<file path="src/rtl/dfe_apb_cfg_regs_pkg.sv">
// Shared definitions for the DFE APB configuration bank: register map,
// CTRL field layout, commit FSM states and small helpers.
package dfe_apb_cfg_regs_pkg;

  localparam int unsigned ADDR_CTRL      = 32'd0;
  localparam int unsigned ADDR_COMMIT    = 32'd1;
  localparam int unsigned ADDR_COEF_BASE = 32'd2;
  localparam int unsigned ADDR_STATUS    = 32'd14;
  localparam int unsigned ADDR_ID        = 32'd15;

  localparam int CTRL_BLK_EN_LSB = 0;
  localparam int CTRL_BLK_EN_W   = 5;
  localparam int CTRL_CIC_LSB    = 9;
  localparam int CTRL_CIC_W      = 5;

  localparam logic [4:0]  CIC_LOG2_MAX  = 5'd4;
  localparam logic [31:0] ID_VALUE_DFLT = 32'hDFE0_0002;

  typedef enum logic [0:0] {
    CS_IDLE    = 1'b0,
    CS_PENDING = 1'b1
  } commit_state_t;

  function automatic logic [7:0] sat_inc8(input logic [7:0] v);
    logic [7:0] r;
    if (v == 8'hFF) r = v;
    else            r = v + 8'd1;
    return r;
  endfunction

endpackage

</file>
<file path="src/rtl/dfe_apb_cfg_regs_apb_slave_if.sv">
// APB3 slave front end: phase decode, wait-state counter, PREADY generation
// and single-cycle write/read strobes aligned with the completing cycle.
module apb_slave_if
  import dfe_apb_cfg_regs_pkg::*;
#(
  parameter int ADDR_WIDTH  = 4,
  parameter int WAIT_STATES = 0
) (
  input  logic                  clk,
  input  logic                  rst_n,
  input  logic                  psel,
  input  logic                  penable,
  input  logic                  pwrite,
  input  logic [ADDR_WIDTH-1:0] paddr,
  output logic                  pready,
  output logic                  wr_stb,
  output logic                  rd_stb,
  output logic [ADDR_WIDTH-1:0] addr
);

  logic [2:0] wait_cnt_r;
  logic       live_r;
  logic       access_s;

  assign access_s = psel & penable;
  // live_r keeps PREADY low while reset is (or has just been) asserted
  assign pready   = access_s & live_r & (wait_cnt_r == 3'(WAIT_STATES));
  assign wr_stb   = pready & pwrite;
  assign rd_stb   = pready & ~pwrite;
  assign addr     = paddr;

  // Marks the first clock edge after reset release
  always_ff @(posedge clk or negedge rst_n) begin
    if (!rst_n) live_r <= 1'b0;
    else        live_r <= 1'b1;
  end

  // Counts stalled access cycles; an abandoned or completed transfer restarts it
  always_ff @(posedge clk or negedge rst_n) begin
    if (!rst_n)                wait_cnt_r <= 3'd0;
    else if (!psel || pready)  wait_cnt_r <= 3'd0;
    else if (access_s)         wait_cnt_r <= wait_cnt_r + 3'd1;
    else                       wait_cnt_r <= wait_cnt_r;
  end

endmodule

</file>
<file path="src/rtl/dfe_apb_cfg_regs.sv">
// DFE configuration bank: APB-programmed shadow registers committed atomically
// to the active datapath configuration on a sample boundary.
module dfe_apb_cfg_regs
  import dfe_apb_cfg_regs_pkg::*;
#(
  parameter int          ADDR_WIDTH  = 4,
  parameter int          DATA_WIDTH  = 32,
  parameter int          N_COEF_REGS = 5,
  parameter int          WAIT_STATES = 0,
  parameter logic [31:0] ID_VALUE    = ID_VALUE_DFLT
) (
  input  logic                              PCLK,
  input  logic                              PRESETn,
  input  logic                              PSEL,
  input  logic                              PENABLE,
  input  logic                              PWRITE,
  input  logic [ADDR_WIDTH-1:0]             PADDR,
  input  logic [DATA_WIDTH-1:0]             PWDATA,
  output logic [DATA_WIDTH-1:0]             PRDATA,
  output logic                              PREADY,
  output logic                              PSLVERR,
  input  logic                              sample_tick,
  output logic [4:0]                        blk_en,
  output logic [4:0]                        cic_decim_log2,
  output logic [N_COEF_REGS*DATA_WIDTH-1:0] coef_bus,
  output logic                              commit_pending,
  output logic                              cfg_updated
);

  logic                                   pready_s, wr_stb_s, rd_stb_s;
  logic [ADDR_WIDTH-1:0]                  addr_s;
  logic [31:0]                            addr_u_s;
  logic                                   mapped_s, err_s, wr_en_s, commit_wr_s, apply_s;
  logic [N_COEF_REGS-1:0]                 coef_hit_s;
  logic [DATA_WIDTH-1:0]                  coef_rd_s, rdata_s;
  logic [CTRL_BLK_EN_W-1:0]               blk_en_sh_r, blk_en_act_r;
  logic [CTRL_CIC_W-1:0]                  cic_sh_r, cic_act_r;
  logic [N_COEF_REGS-1:0][DATA_WIDTH-1:0] coef_sh_r, coef_act_r;
  logic [7:0]                             err_cnt_r;
  logic                                   cfg_updated_r;
  commit_state_t                          state_r, state_nxt_s;

  apb_slave_if #(
    .ADDR_WIDTH  (ADDR_WIDTH),
    .WAIT_STATES (WAIT_STATES)
  ) u_apb (
    .clk     (PCLK),
    .rst_n   (PRESETn),
    .psel    (PSEL),
    .penable (PENABLE),
    .pwrite  (PWRITE),
    .paddr   (PADDR),
    .pready  (pready_s),
    .wr_stb  (wr_stb_s),
    .rd_stb  (rd_stb_s),
    .addr    (addr_s)
  );

  assign addr_u_s = 32'(addr_s);

  // Coefficient window hit vector and shadow readback select
  always_comb begin
    coef_hit_s = '0;
    coef_rd_s  = '0;
    for (int k = 0; k < N_COEF_REGS; k++) begin
      coef_hit_s[k] = (addr_u_s == ADDR_COEF_BASE + 32'(k));
      coef_rd_s     = coef_rd_s | (coef_sh_r[k] & {DATA_WIDTH{coef_hit_s[k]}});
    end
  end

  // Address map check and PSLVERR conditions
  always_comb begin
    mapped_s = 1'b0;
    err_s    = 1'b0;
    case (addr_u_s)
      ADDR_CTRL, ADDR_COMMIT, ADDR_STATUS, ADDR_ID: mapped_s = 1'b1;
      default:                                      mapped_s = |coef_hit_s;
    endcase
    if (!mapped_s)
      err_s = 1'b1;
    else if (PWRITE && ((addr_u_s == ADDR_STATUS) || (addr_u_s == ADDR_ID)))
      err_s = 1'b1;
    else if (PWRITE && (addr_u_s == ADDR_CTRL) &&
             (PWDATA[CTRL_CIC_LSB +: CTRL_CIC_W] > CIC_LOG2_MAX))
      err_s = 1'b1;
    else
      err_s = 1'b0;
  end

  assign wr_en_s     = wr_stb_s & ~err_s;
  assign commit_wr_s = wr_en_s & (addr_u_s == ADDR_COMMIT) & PWDATA[0];

  // Shadow bank: written only by an error-free completing APB write
  always_ff @(posedge PCLK or negedge PRESETn) begin
    if (!PRESETn) begin
      blk_en_sh_r <= '0;
      cic_sh_r    <= '0;
      coef_sh_r   <= '0;
    end else if (wr_en_s) begin
      if (addr_u_s == ADDR_CTRL) begin
        blk_en_sh_r <= PWDATA[CTRL_BLK_EN_LSB +: CTRL_BLK_EN_W];
        cic_sh_r    <= PWDATA[CTRL_CIC_LSB +: CTRL_CIC_W];
      end
      for (int k = 0; k < N_COEF_REGS; k++) begin
        if (coef_hit_s[k]) coef_sh_r[k] <= PWDATA;
      end
    end
  end

  // Commit FSM state register
  always_ff @(posedge PCLK or negedge PRESETn) begin
    if (!PRESETn) state_r <= CS_IDLE;
    else          state_r <= state_nxt_s;
  end

  // Commit FSM next state; a commit requested on a tick waits for the next tick
  always_comb begin
    state_nxt_s = state_r;
    apply_s     = 1'b0;
    case (state_r)
      CS_IDLE: begin
        if (commit_wr_s) state_nxt_s = CS_PENDING;
        else             state_nxt_s = CS_IDLE;
      end
      CS_PENDING: begin
        if (sample_tick) begin
          state_nxt_s = CS_IDLE;
          apply_s     = 1'b1;
        end else begin
          state_nxt_s = CS_PENDING;
        end
      end
      default: state_nxt_s = CS_IDLE;
    endcase
  end

  // Active bank: all fields copied from pre-edge shadow on the same edge
  always_ff @(posedge PCLK or negedge PRESETn) begin
    if (!PRESETn) begin
      blk_en_act_r  <= '0;
      cic_act_r     <= '0;
      coef_act_r    <= '0;
      cfg_updated_r <= 1'b0;
    end else begin
      cfg_updated_r <= apply_s;
      if (apply_s) begin
        blk_en_act_r <= blk_en_sh_r;
        cic_act_r    <= cic_sh_r;
        coef_act_r   <= coef_sh_r;
      end
    end
  end

  // Saturating count of PSLVERR responses
  always_ff @(posedge PCLK or negedge PRESETn) begin
    if (!PRESETn)               err_cnt_r <= 8'd0;
    else if (pready_s && err_s) err_cnt_r <= sat_inc8(err_cnt_r);
    else                        err_cnt_r <= err_cnt_r;
  end

  // Readback mux over shadow contents and status
  always_comb begin
    rdata_s = '0;
    case (addr_u_s)
      ADDR_CTRL: begin
        rdata_s[CTRL_BLK_EN_LSB +: CTRL_BLK_EN_W] = blk_en_sh_r;
        rdata_s[CTRL_CIC_LSB +: CTRL_CIC_W]       = cic_sh_r;
      end
      ADDR_COMMIT: rdata_s[0] = (state_r == CS_PENDING);
      ADDR_STATUS: begin
        rdata_s[15:8] = err_cnt_r;
        rdata_s[0]    = (state_r == CS_PENDING);
      end
      ADDR_ID: rdata_s = DATA_WIDTH'(ID_VALUE);
      default: rdata_s = coef_rd_s;
    endcase
  end

  assign PREADY         = pready_s;
  assign PSLVERR        = pready_s & err_s;
  assign PRDATA         = (rd_stb_s && !err_s) ? rdata_s : '0;
  assign blk_en         = blk_en_act_r;
  assign cic_decim_log2 = cic_act_r;
  assign coef_bus       = coef_act_r;
  assign commit_pending = (state_r == CS_PENDING);
  assign cfg_updated    = cfg_updated_r;

endmodule

</file>
<file path="config.mk">
export PLATFORM = asap7
export DESIGN_NAME = dfe_apb_cfg_regs
export DESIGN_NICKNAME = d
export VERILOG_FILES = /design/src/rtl/dfe_apb_cfg_regs_pkg.sv /design/src/rtl/dfe_apb_cfg_regs_apb_slave_if.sv /design/src/rtl/dfe_apb_cfg_regs.sv
export SDC_FILE = /design/constraint.sdc
export NUM_CORES = 1
export LEC_CHECK = 0
export BUFFER_PORTS_ARGS = -buffer_cell BUFx4_ASAP7_75t_R
export CAP_MARGIN = 10
export CORE_MARGIN = 2
export CORE_UTILIZATION = 55
export CORNER = TC
export CTS_CLUSTER_SIZE = 40
export DETAILED_ROUTE_END_ITERATION = 6
export GPL_ROUTABILITY_DRIVEN = 0
export HOLD_SLACK_MARGIN = 8.0
export PLACE_DENSITY = 0.81
export SKIP_CTS_REPAIR_TIMING = 1
export SYNTH_ARGS = -nofsm -noshare
export SYNTH_HDL_FRONTEND = slang
export SYNTH_SLANG_ARGS = --single-unit
</file>
<file path="constraint.sdc">
# times in ps, capacitances in fF
create_clock -name PCLK -period 640 [get_ports PCLK]
set_input_delay 96 -clock PCLK [delete_from_list [all_inputs] [get_ports PCLK]]
set_output_delay 96 -clock PCLK [all_outputs]
set_load 10 [all_outputs]
</file>
# ---- Yosys cells after proc, flatten, opt, wreduce, memory -nomap -nowiden
# Index checks and enable logic that the tools add are counted.
dict set report totals {
  ff_bits 354
}
dict set report op_classes {
  add_sub_neg 2
  order_cmp 1
  eq_ne 9
  muxes 19
  n_bitwise 22
  n_reduce_logical 25
}
# operator count
set op_table {}
lappend op_table {{AND 32 bit} 5}
lappend op_table {{OR 32 bit} 4}
lappend op_table {{logical NOT 32 bit} 1}
lappend op_table {{two-way mux 32 bit} 1}
lappend op_table {{case mux 16 bit (2 select lines)} 1}
lappend op_table {{case mux 5 bit (3 select lines)} 1}
lappend op_table {{AND reduction 2 bit} 7}
lappend op_table {{== test 4 x 3 -> 1 bit, second input constant} 3}
lappend op_table {{case mux 4 bit (3 select lines)} 1}
lappend op_table {{AND 1 bit} 9}
lappend op_table {{two-way mux 3 bit} 3}
lappend op_table {{adder 8 x 1 -> 8 bit, second input constant} 1}
lappend op_table {{== test 4 x 2 -> 1 bit, second input constant} 2}
lappend op_table {{== test 4 bit, second input constant} 2}
lappend op_table {{== test 8 bit, second input constant} 1}
lappend op_table {{two-way mux 1 bit} 8}
lappend op_table {{OR reduction 3 bit} 2}
lappend op_table {{> comparator 5 x 3 -> 1 bit, second input constant} 1}
lappend op_table {{logical AND 1 bit} 5}
lappend op_table {{OR reduction 5 bit} 1}
lappend op_table {{== test 4 x 1 -> 1 bit, second input constant} 1}
lappend op_table {{inverter 1 bit} 4}
lappend op_table {{case mux 1 bit (2 select lines)} 2}
lappend op_table {{case mux 2 bit (2 select lines)} 1}
lappend op_table {{other kinds (8)} 11}

# ---- Logic depth before layout (Yosys ltp)
# Gate-level depths: netlist (run 1).
dict set report depth {
  ltp_word 12
  mapped_depth 9
  mapped_depth_nobuf 6
}

# ---- Hierarchy
# A second synthesis (run 1) with hierarchy kept.
dict set report unflattened {
  cells_unflattened 1546
  hier_area_um2 242.363
}
# mod instances cells_each area_each_um2 seq_area_each_um2
set modules_own_cells {}
lappend modules_own_cells {dfe_apb_cfg_regs 1 1517 238.908 132.678}
lappend modules_own_cells {apb_slave_if 1 29 3.455 1.516}

# ---- Worst setup path before layout (run 1)
# No wires, ideal clock.
dict set report synth_timing {
  kind {input port to output port}
  start {in PADDR[0]}
  end {out PRDATA[11]}
  arrival_time_ps 333.5
  required_ps 544.0
  setup_slack_ps 210.5
  stages 8
  path_buffers 3
  path_cell_list {BUFx6f INVx1 OR4x1 BUFx2 BUFx2 OAI22x1 OR4x1 AND4x1}
}
dict set report synth_via {
  elab_chain_cells 9
}
# element line_no
set synth_rtl {}
lappend synth_rtl {{start, declared} dfe_apb_cfg_regs.sv:17} ;# input logic [ADDR_WIDTH-1:0] PADDR,
lappend synth_rtl {{branches (longest 8 deep; another with AND 32 bit)} -}
lappend synth_rtl {{two-way mux 32 bit *} dfe_apb_cfg_regs.sv:181} ;# assign PRDATA = (rd_stb_s && !err_s) ? rdata_s : '0;
lappend synth_rtl {{end, declared} dfe_apb_cfg_regs.sv:19} ;# output logic [DATA_WIDTH-1:0] PRDATA,
# Mark *: on every way between the ends.

# ---- Worst setup path after layout (run 1)
dict set report layout_timing {
  start {reg u_apb.wait_cnt_r[0]}
  end {out PRDATA[14]}
}
dict set report layout_via {
  elab_chain_cells 5
}
# element line_no
set layout_rtl {}
lappend layout_rtl {{start, declared} dfe_apb_cfg_regs_apb_slave_if.sv:21} ;# logic [2:0] wait_cnt_r;
lappend layout_rtl {{start signal, assigned} dfe_apb_cfg_regs_apb_slave_if.sv:42} ;# else if (access_s) wait_cnt_r <= wait_cnt_r + 3'd1;
lappend layout_rtl {{start signal, assigned} dfe_apb_cfg_regs_apb_slave_if.sv:43} ;# else wait_cnt_r <= wait_cnt_r;
lappend layout_rtl {{logical NOT 3 bit} dfe_apb_cfg_regs_apb_slave_if.sv:27} ;# assign pready = access_s & live_r & (wait_cnt_r == 3'(WAIT_STATES));
lappend layout_rtl {{AND 1 bit} dfe_apb_cfg_regs_apb_slave_if.sv:27}
lappend layout_rtl {{AND 1 bit} dfe_apb_cfg_regs_apb_slave_if.sv:29} ;# assign rd_stb = pready & ~pwrite;
lappend layout_rtl {{logical AND 1 bit} dfe_apb_cfg_regs.sv:181}
lappend layout_rtl {{two-way mux 32 bit} dfe_apb_cfg_regs.sv:181}
# Every way passes these cells.

==> impl_metrics.tcl, run 1 <==
set metrics [dict create \
    first_pass_iters 4 \
    start_util_pct 56.0 \
    drive_gt1_share_pct 31.9 \
    routed.top_layer "M6" \
    syn_area_um2 244 \
    cp-end-kind "primary output" \
    seq_power_share_pct 35.8 \
    dr_wl_m3_mm 2.69 \
    grt_pass1_wl_mm 8.39 \
    root_buffer "BUFx4" \
    clockBufferDepth 3 \
    fin_crit_ps 554 \
    wl_m4_um 770 \
    cts_buffers 42 \
    synth.most_common_cell "DFFASRHQNx1" \
    hold_start "PSEL" \
    path_clk_slew_ps 15 \
    place_inst 2228 \
    drc 0 \
    r2r_slack_ps 243 \
    swShare_pct 39.6 \
    r2r-end "coef_sh_r[70]$_DFFE_PN0P_" \
    period_share_pct 86.5 \
    synth_area_leaders "DFFASRHQNx1 55%, NAND2x1 12%, OA21x2 12%" \
    io_pins 248 \
    outcome "complete, no violations" \
    syn_inst 1556 \
    cp-start-kind "register" \
    finalNetCount 2163 \
    slew_viol_final 0 \
    dr_total_vias 16500 \
    vias_per_cell 7.15 \
    slew_headroom_pct 17.0 \
    p_leak_uw 0.229 \
    yosysTopAreaCell "DFFASRHQNx1" \
    max_freq_mhz 1810 \
    fillers 2217 \
    arrival_ps 458 \
    p_per_area_nw_per_um2 7740 \
    place_hpwl_mm 3.79 \
    antennaDiodeCount 0 \
    switching_power_uw 896 \
    die_w_um 25.1 \
    drt_wl_total_mm 5.49 \
    power.share.clock_pct 22.8 \
    synth_seq_area_share_pct 54.9 \
    rows 77 \
    hold_end "u_apb.wait_cnt_r[1]$_DFFE_PN0P_" \
    stdcell_area_um2 292 \
    multi_input_area_um2 91.4 \
    synth_flop_cell "DFFASRHQNx1" \
    peakVddDrop_v 0.00397 \
    clock_sinks 354 \
    coreArea_um2 437 \
    p_comb_share_pct 41.3 \
    setup.worst_path.class "reg2out" \
    worstHoldPathType "in2reg" \
    grt_pass1_vias 14700 \
    grt_use_total_pct 10.3 \
    cts_tree "done" \
    drt-wirelength-per-cell_um 2.38 \
    yosysUniqueCellTypes 35 \
    yosys.area.top_type_share_pct 54.9 \
    m2Wirelength_mm 1.80 \
    worst_pin_slew_ps 266 \
    setup_ws_ps 86.4 \
    grt_start_max_net_pins 134 \
    ys_ff_latch 354 \
    cts-htree-levels 2 \
    port_buffers 247 \
    fin_skew_ps 6.92 \
    cp_max_fo 15 \
    place_area_um2 282 \
    die_h_um 25.1 \
    synth_warnings 1 \
    setup_tns_ps 0 \
    grt_overflow 0 \
    drt_iter0_drc 460 \
    p_total_uw 2260 \
    regArea_um2 134 \
    hold_viol 0 \
    worstRegToRegCells 6 \
    hold_depth 2 \
    regToRegStartpoint "u_apb.wait_cnt_r[0]$_DFFE_PN0P_" \
    internal-power_uw 1370 \
    required_ps 544 \
    syn2layout_area_growth_pct 19.6 \
    setup_viol 0 \
    final_cells 2302 \
    post-place-ws_ps 126 \
    synth_top_cells_by_count "354 x DFFASRHQNx1, 330 x NAND2x1, 279 x OA21x2" \
    drv_cap 0 \
    async_flop_share_pct 100 \
    die_area_um2 629 \
    rsz0062_at_grt "no" \
    avgSynthCellArea_um2 0.157 \
    clkLatencyLatePin_ps 101 \
    ant_nets 0 \
]
[worst max-delay path by stage]
stage                     slack (ps)  cells after the start    endpoint                            start
after CTS                         84                      6  PRDATA[15]  u_apb.wait_cnt_r[0]$_DFFE_PN0P_
after floorplan                  211                      8  PRDATA[11]                         PADDR[0]
final                             86                      6  PRDATA[14]  u_apb.wait_cnt_r[0]$_DFFE_PN0P_
after global placement           130                      8  PRDATA[23]                         PADDR[2]
after detailed placement         126                      8  PRDATA[21]                         PADDR[2]
after global routing              70                      6  PRDATA[15]  u_apb.wait_cnt_r[0]$_DFFE_PN0P_
[area by class of cell]
cell class | count | area share [%]
well taps | 154 | 1.54
clock buffers | 71 | 3.50
inverters | 196 | 2.96
repair buffers | 272 | 9.57
tie cells | 355 | 5.31
multi-input cells | 900 | 31.2
flip-flops and latches | 354 | 45.9
[routing by layer]
| metal | GRT usage, % | vias up |
|---|---|---|
| M1 | - | 5826 |
| M5 | 2.73 | 4 |
| M3 | 20.5 | 1258 |
| M4 | 3.92 | 197 |
| M6 | 0 | 0 |
| M7 | 0 | - |
| M2 | 23.3 | 9174 |
[cells by family after synthesis]
kind of cell	synth area share, %
other	0.0179
AOI/OAI and AO/OA	20.2
and+or+nand+nor	16.8
buffers and inverters	7.72
DFF	54.9
xor gates and xnor gates	0.328
[state kept, by name (all words and copies together), names as in the netlist, 3 cells and up]
| name | cells |
|---|---|
| cic_decim_log2 | 5 |
| u_apb.wait_cnt_r | 3 |
| coef_sh_r | 160 |
| err_cnt_r | 8 |
| coef_bus | 160 |
| blk_en | 5 |
| cic_sh_r | 5 |
| blk_en_sh_r | 5 |
[power groups by stage]
stage,Clock (uW),Combinational (uW),Sequential (uW)
floorplan,0,677,815
global placement,0,936,822
detailed placement,0,940,825
CTS,520,943,811
global route,541,966,817
finish,517,936,811
[metrics by stage]
stage / hold WS, ps / util, %
3_3_place_gp: 61.5 / 64.6
2_1_floorplan: 59.4 / -
5_1_grt: 12.4 / 67.0
4_1_cts: -3.30 / 66.9
3_5_place_dp: 62.3 / 64.6
6_report: 19.8 / 67.0
[worst max-delay path, cell delays in order (launching register included)]
cell and delay [ps]:
DFFASRHQNx1 75, AND4x1 47, NAND3x2 32, OR4x2 96, AO21x1 43, OAI21x1 10, BUFx4 38
[cells in the final DEF (no fill, tap or decap), types with 2 or more instances in the layout]
cell type and instances:
OAI22x1 35, OA222x2 15, NAND3x1 2, AND5x1 2, NOR2x1 38, BUFx6f 7
BUFx2 21, AND4x1 8, AND3x1 8, BUFx4 251, BUFx3 14, NOR3x2 2
AND2x2 16, OA211x2 5, OA22x2 15, OR4x1 31, DFFASRHQNx1 354, OR3x1 8
INVx1 194, AO21x1 20, XNOR2x2 5, BUFx10 3, BUFx8 47, OAI21x1 60
NOR3x1 2, TIEHIx1 355, OA21x2 279, NAND2x1 330, AOI21x1 11, AO221x1 2
Power figures use the tool's default switching activity.
==> inputs of run 2 (changes only) <==
Settings changed: PLACE_DENSITY 0.81 to 0.8, SKIP_LAST_GASP from default to 1.
==> run 2 against run 1 <==
Combinational power barely moved; fmax rose by 0.47%; largest cell class unchanged; final area barely moved; critical endpoint is now PRDATA[8]; clock skew rose by 0.20 ps; hold slack got worse by 7.1 ps; non-clock buffer count fell by 4; global-route usage rose by 0.24 points; core utilization barely moved; via count rose by 0.21%.
==> impl_metrics.tcl, run 2 (synthesis results as in run 1) <==
set metrics [dict create \
    outcome "complete, no violations" \
    dr_total_vias 16500 \
    worstRegToRegCells 6 \
    worstHoldPathType "in2async" \
    drive_gt1_share_pct 31.8 \
    port_buffers 247 \
    arrival_ps 455 \
    io_pins 248 \
    layout_common_cells "355 x TIEHIx1, 354 x DFFASRHQNx1, 330 x NAND2x1" \
    busiest_layer "M2" \
    rows 77 \
    drt_iter0_drc 348 \
    grt_use_total_pct 10.5 \
    drv_cap 0 \
    grtUsagem3_pct 20.7 \
    stdcell_area_um2 292 \
    grt_pass1_wl_mm 8.58 \
    drt_wl_total_mm 5.61 \
    antennaDiodeCount 0 \
    r2r_slack_ps 234 \
    crit_start "u_apb.wait_cnt_r[0]$_DFFE_PN0P_" \
    peakVddDrop_v 0.00420 \
    required_ps 544 \
    period_share_pct 86.1 \
    die_area_um2 629 \
    root_buffer "BUFx4" \
    drt-wirelength-per-cell_um 2.44 \
    slew_headroom_pct 10.3 \
    syn2layout_area_growth_pct 19.5 \
    mostFrequentLayoutCell "TIEHIx1" \
    path_clk_slew_ps 15 \
    clock_sinks 354 \
    grt_start_max_net_pins 147 \
    grt_overflow 0 \
    place_area_um2 282 \
    p_per_area_nw_per_um2 7700 \
    vias_per_cell 7.18 \
    place_hpwl_mm 3.87 \
    fin_crit_ps 551 \
    fin_skew_ps 7.12 \
    slew_viol_final 0 \
    clockBufferDepth 3 \
    setup_viol 0 \
    fillers 2187 \
    setup.worst_path.class "reg2out" \
    setup_tns_ps 0 \
    ant_nets 0 \
    cp-end-kind "primary output" \
    max_freq_mhz 1810 \
    regToRegStartpoint "u_apb.wait_cnt_r[0]$_DFFE_PN0P_" \
    cts-htree-levels 2 \
    grtUsagem4_pct 3.83 \
    cts_tree "done" \
    cp-start-kind "register" \
    use_m2_pct 24.4 \
    start_util_pct 56.0 \
    first_pass_iters 4 \
    finalNetCount 2160 \
    die_h_um 25.1 \
    rsz0062_at_grt "no" \
    clkLatencyLatePin_ps 101 \
    post-place-ws_ps 141 \
    cp_max_fo 15 \
    r2r-end "coef_sh_r[96]$_DFFE_PN0P_" \
    worst_pin_slew_ps 287 \
    p_leak_uw 0.230 \
    crit_end "PRDATA[8]" \
    hold_viol 0 \
    cts_buffers 43 \
    die_w_um 25.1 \
    grt_pass1_vias 14800 \
    drc 0 \
    coreArea_um2 437 \
    setup_ws_ps 89.0 \
    p_total_uw 2250 \
]
[run 2: stage by stage]
stage | std cells | hold WS, ps | util (%)
after floorplan | 1910 | 59.4 | -
after global placement | 2226 | 61.4 | 64.6
after detailed placement | 2226 | 61.8 | 64.6
after CTS | 2296 | 12.3 | 66.9
after global routing | 2297 | 9.69 | 66.9
final | 2297 | 12.8 | 66.9
[run 2: worst max-delay path, stage by stage (launching register included)]
cell	delay [ps]
DFFASRHQNx1	77
AND4x1	48
NAND3x2	33
OR4x2	96
AO21x1	43
OAI21x1	10
BUFx4	38
[run 2: how the worst min path moves through the flow]
| stage | start | endpoint | cells after the start |
|---|---|---|---|
| 4_1_cts | PRESETn | coef_bus[51]$_DFFE_PN0P_ | 1 |
| 5_1_grt | PSEL | u_apb.wait_cnt_r[1]$_DFFE_PN0P_ | 2 |
| 3_3_place_gp | coef_sh_r[135]$_DFFE_PN0P_ | coef_sh_r[135]$_DFFE_PN0P_ | 1 |
| 2_1_floorplan | coef_sh_r[130]$_DFFE_PN0P_ | coef_sh_r[130]$_DFFE_PN0P_ | 1 |
| 6_report | PRESETn | coef_bus[51]$_DFFE_PN0P_ | 2 |
| 3_5_place_dp | coef_sh_r[133]$_DFFE_PN0P_ | coef_sh_r[133]$_DFFE_PN0P_ | 1 |
[run 2: routing by layer]
layer,wire [um],part of all wire [%]
M5,231,4.1
M4,796,14
M2,1870,33
M7,0,0
M3,2720,48
M6,0,0
[run 2: layout make-up]
type	instances	area (um2)	area share [%]
clock buffers	69	9.77	3.34
tie cells	355	15.5	5.31
clock inverters	1	0.102	0.0349
multi-input cells	900	91.4	31.3
inverters	196	8.65	2.96
well taps	154	4.49	1.54
flip-flops and latches	354	134	45.9
repair buffers	268	28.2	9.64
[run 2: power breakdown]
part	switching [uW]	internal [uW]
Sequential	61.4	751
Combinational	611	323
Clock	225	280
Total	897	1350
==> inputs of run 3 (changes only) <==
==> constraint.sdc (replaced) <==
# times in ps, capacitances in fF
create_clock -name PCLK -period 640 [get_ports PCLK]
set_input_delay 128 -clock PCLK [delete_from_list [all_inputs] [get_ports PCLK]]
set_output_delay 128 -clock PCLK [all_outputs]
set_load 10 [all_outputs]
==> run 3 against run 2 <==
Clock skew shrank 0.30 ps; final area rose by 0.46%; fmax down 5.5%; final cell count rose by 0.30%; clock power up 8.7%; hold slack gained 21 ps; global-route usage barely moved; sequential cell count is the same; critical endpoint is now PRDATA[15].
==> impl_metrics.tcl, run 3 (synthesis results as in run 1) <==
set metrics [dict create \
    outcome "complete, no violations" \
    clock_sinks 354 \
    grt_pass1_wl_mm 8.55 \
    place_area_um2 283 \
    syn2layout_area_growth_pct 20.1 \
    drive_gt1_share_pct 32.0 \
    wl_m4_um 758 \
    setup.worst_path.class "reg2out" \
    finalNetCount 2163 \
    clkLatencyLatePin_ps 101 \
    grt_start_max_net_pins 124 \
    cp-end-kind "primary output" \
    slew_headroom_pct 27.6 \
    grt_use_total_pct 10.4 \
    rows 77 \
    setup_ws_ps 57.1 \
    clockBufferDepth 3 \
    period_share_pct 91.1 \
    slowest_delay_ps 94 \
    slowest_stage "OR4x2" \
    dr_wl_m3_mm 2.76 \
    layout_common_cells "355 x TIEHIx1, 354 x DFFASRHQNx1, 330 x NAND2x1" \
    cts_buffers 43 \
    crit_chain "AND4x1 -> NAND3x2 -> OR4x2 -> AO21x1 -> OAI21x1 -> BUFx4" \
    fin_skew_ps 6.82 \
    port_buffers 247 \
    die_area_um2 629 \
    die_h_um 25.1 \
    cp-start-kind "register" \
    slew_viol_final 0 \
    drv_cap 0 \
    io_pins 248 \
    grt_pass1_vias 14900 \
    root_buffer "BUFx4" \
    start_util_pct 56.0 \
    drc 0 \
    setup_viol 0 \
    drt_iter0_drc 364 \
    max_freq_mhz 1720 \
    worstHoldPathType "in2async" \
    worst_pin_slew_ps 232 \
    path_clk_slew_ps 16 \
    first_pass_iters 4 \
    r2r_slack_ps 248 \
    place_hpwl_mm 3.92 \
    cts_tree "done" \
    coreArea_um2 437 \
    ant_nets 0 \
    die_w_um 25.1 \
    fin_crit_ps 583 \
    m2Wirelength_mm 1.87 \
    routed.top_layer "M5" \
    antennaDiodeCount 0 \
    drt-wirelength-per-cell_um 2.41 \
    stdcell_area_um2 294 \
    drt_wl_total_mm 5.56 \
    required_ps 512 \
    p_leak_uw 0.232 \
    cts-htree-levels 2 \
    p_per_area_nw_per_um2 7820 \
    mostFrequentLayoutCell "TIEHIx1" \
    cp_max_fo 15 \
    fin_util_pct 67.2 \
    setup_tns_ps 0 \
    dr_total_vias 16600 \
    vias_per_cell 7.18 \
    rsz0062_at_grt "no" \
    arrival_ps 455 \
    peakVddDrop_v 0.00390 \
    post-place-ws_ps 88.2 \
    grt_overflow 0 \
    hold_viol 0 \
]
==> run 3: changes by cell type in the layout (fill, tap and decap cells not counted) <==
cell / before / now
BUFx6f: 4 / 7
INVx6: 0 / 1
BUFx10: 5 / 9
INVx3: 1 / 2
BUFx2: 20 / 14
BUFx8: 45 / 49
BUFx24: 1 / 0
INVx5: 1 / 0
BUFx3: 11 / 13
==> run 3: layout make-up <==
class / instances / area [um2]
Fill cell: 2183 / 143
Timing Repair Buffer: 271 / 28.3
Sequential cell: 354 / 134
Clock buffer: 72 / 10.9
Multi-Input combinational cell: 900 / 91.4
Tap cell: 154 / 4.49
Inverter: 196 / 8.65
Tie cell: 355 / 15.5
Clock inverter: 2 / 0.190
==> run 3: power by group <==
part / total [uW] / switching (uW) / internal (uW)
clock: 549 / 229 / 320
combinational: 937 / 614 / 323
sequential: 811 / 60.5 / 751
total: 2300 / 904 / 1390
==> run 3: path summary, 6_finish.rpt <==
path	startpoint	endpoint	cells after the start
setup / recovery	u_apb.wait_cnt_r[0]$_DFFE_PN0P_	PRDATA[15]	6
hold / removal	PRESETn	coef_bus[115]$_DFFE_PN0P_	1
setup reg to reg	u_apb.wait_cnt_r[0]$_DFFE_PN0P_	coef_sh_r[18]$_DFFE_PN0P_	6
hold reg to reg	coef_sh_r[145]$_DFFE_PN0P_	coef_sh_r[145]$_DFFE_PN0P_	1
max in group asynchronous	PRESETn	coef_bus[102]$_DFFE_PN0P_	2
min in group PCLK	PSEL	u_apb.wait_cnt_r[2]$_DFFE_PN0P_	2
==> run 3: critical path: cells and delay by family (launching register included) <==
| family | cells | cell delay (ps) |
|---|---|---|
| AND/OR/NAND/NOR | 3 | 174 |
| AO/OA/AOI/OAI | 2 | 54 |
| buffers and inverters | 1 | 38 |
| flip-flops | 1 | 77 |
==> run 3: metrics by stage <==
stage	total power, uW	hold WS [ps]	std cells
4_1_cts	2310	37.0	2304
6_report	2300	34.0	2304
3_3_place_gp	1760	61.4	2230
2_1_floorplan	1490	59.4	1910
5_1_grt	2360	33.2	2304
3_5_place_dp	1770	62.2	2230
==> run 3: routing by layer <==
layer | vias up | GRT usage, %
M1 | 5827 | -
M2 | 9277 | 24.2
M3 | 1261 | 21.1
M4 | 189 | 3.86
M5 | 0 | 2.08
M6 | 0 | 0
M7 | - | 0
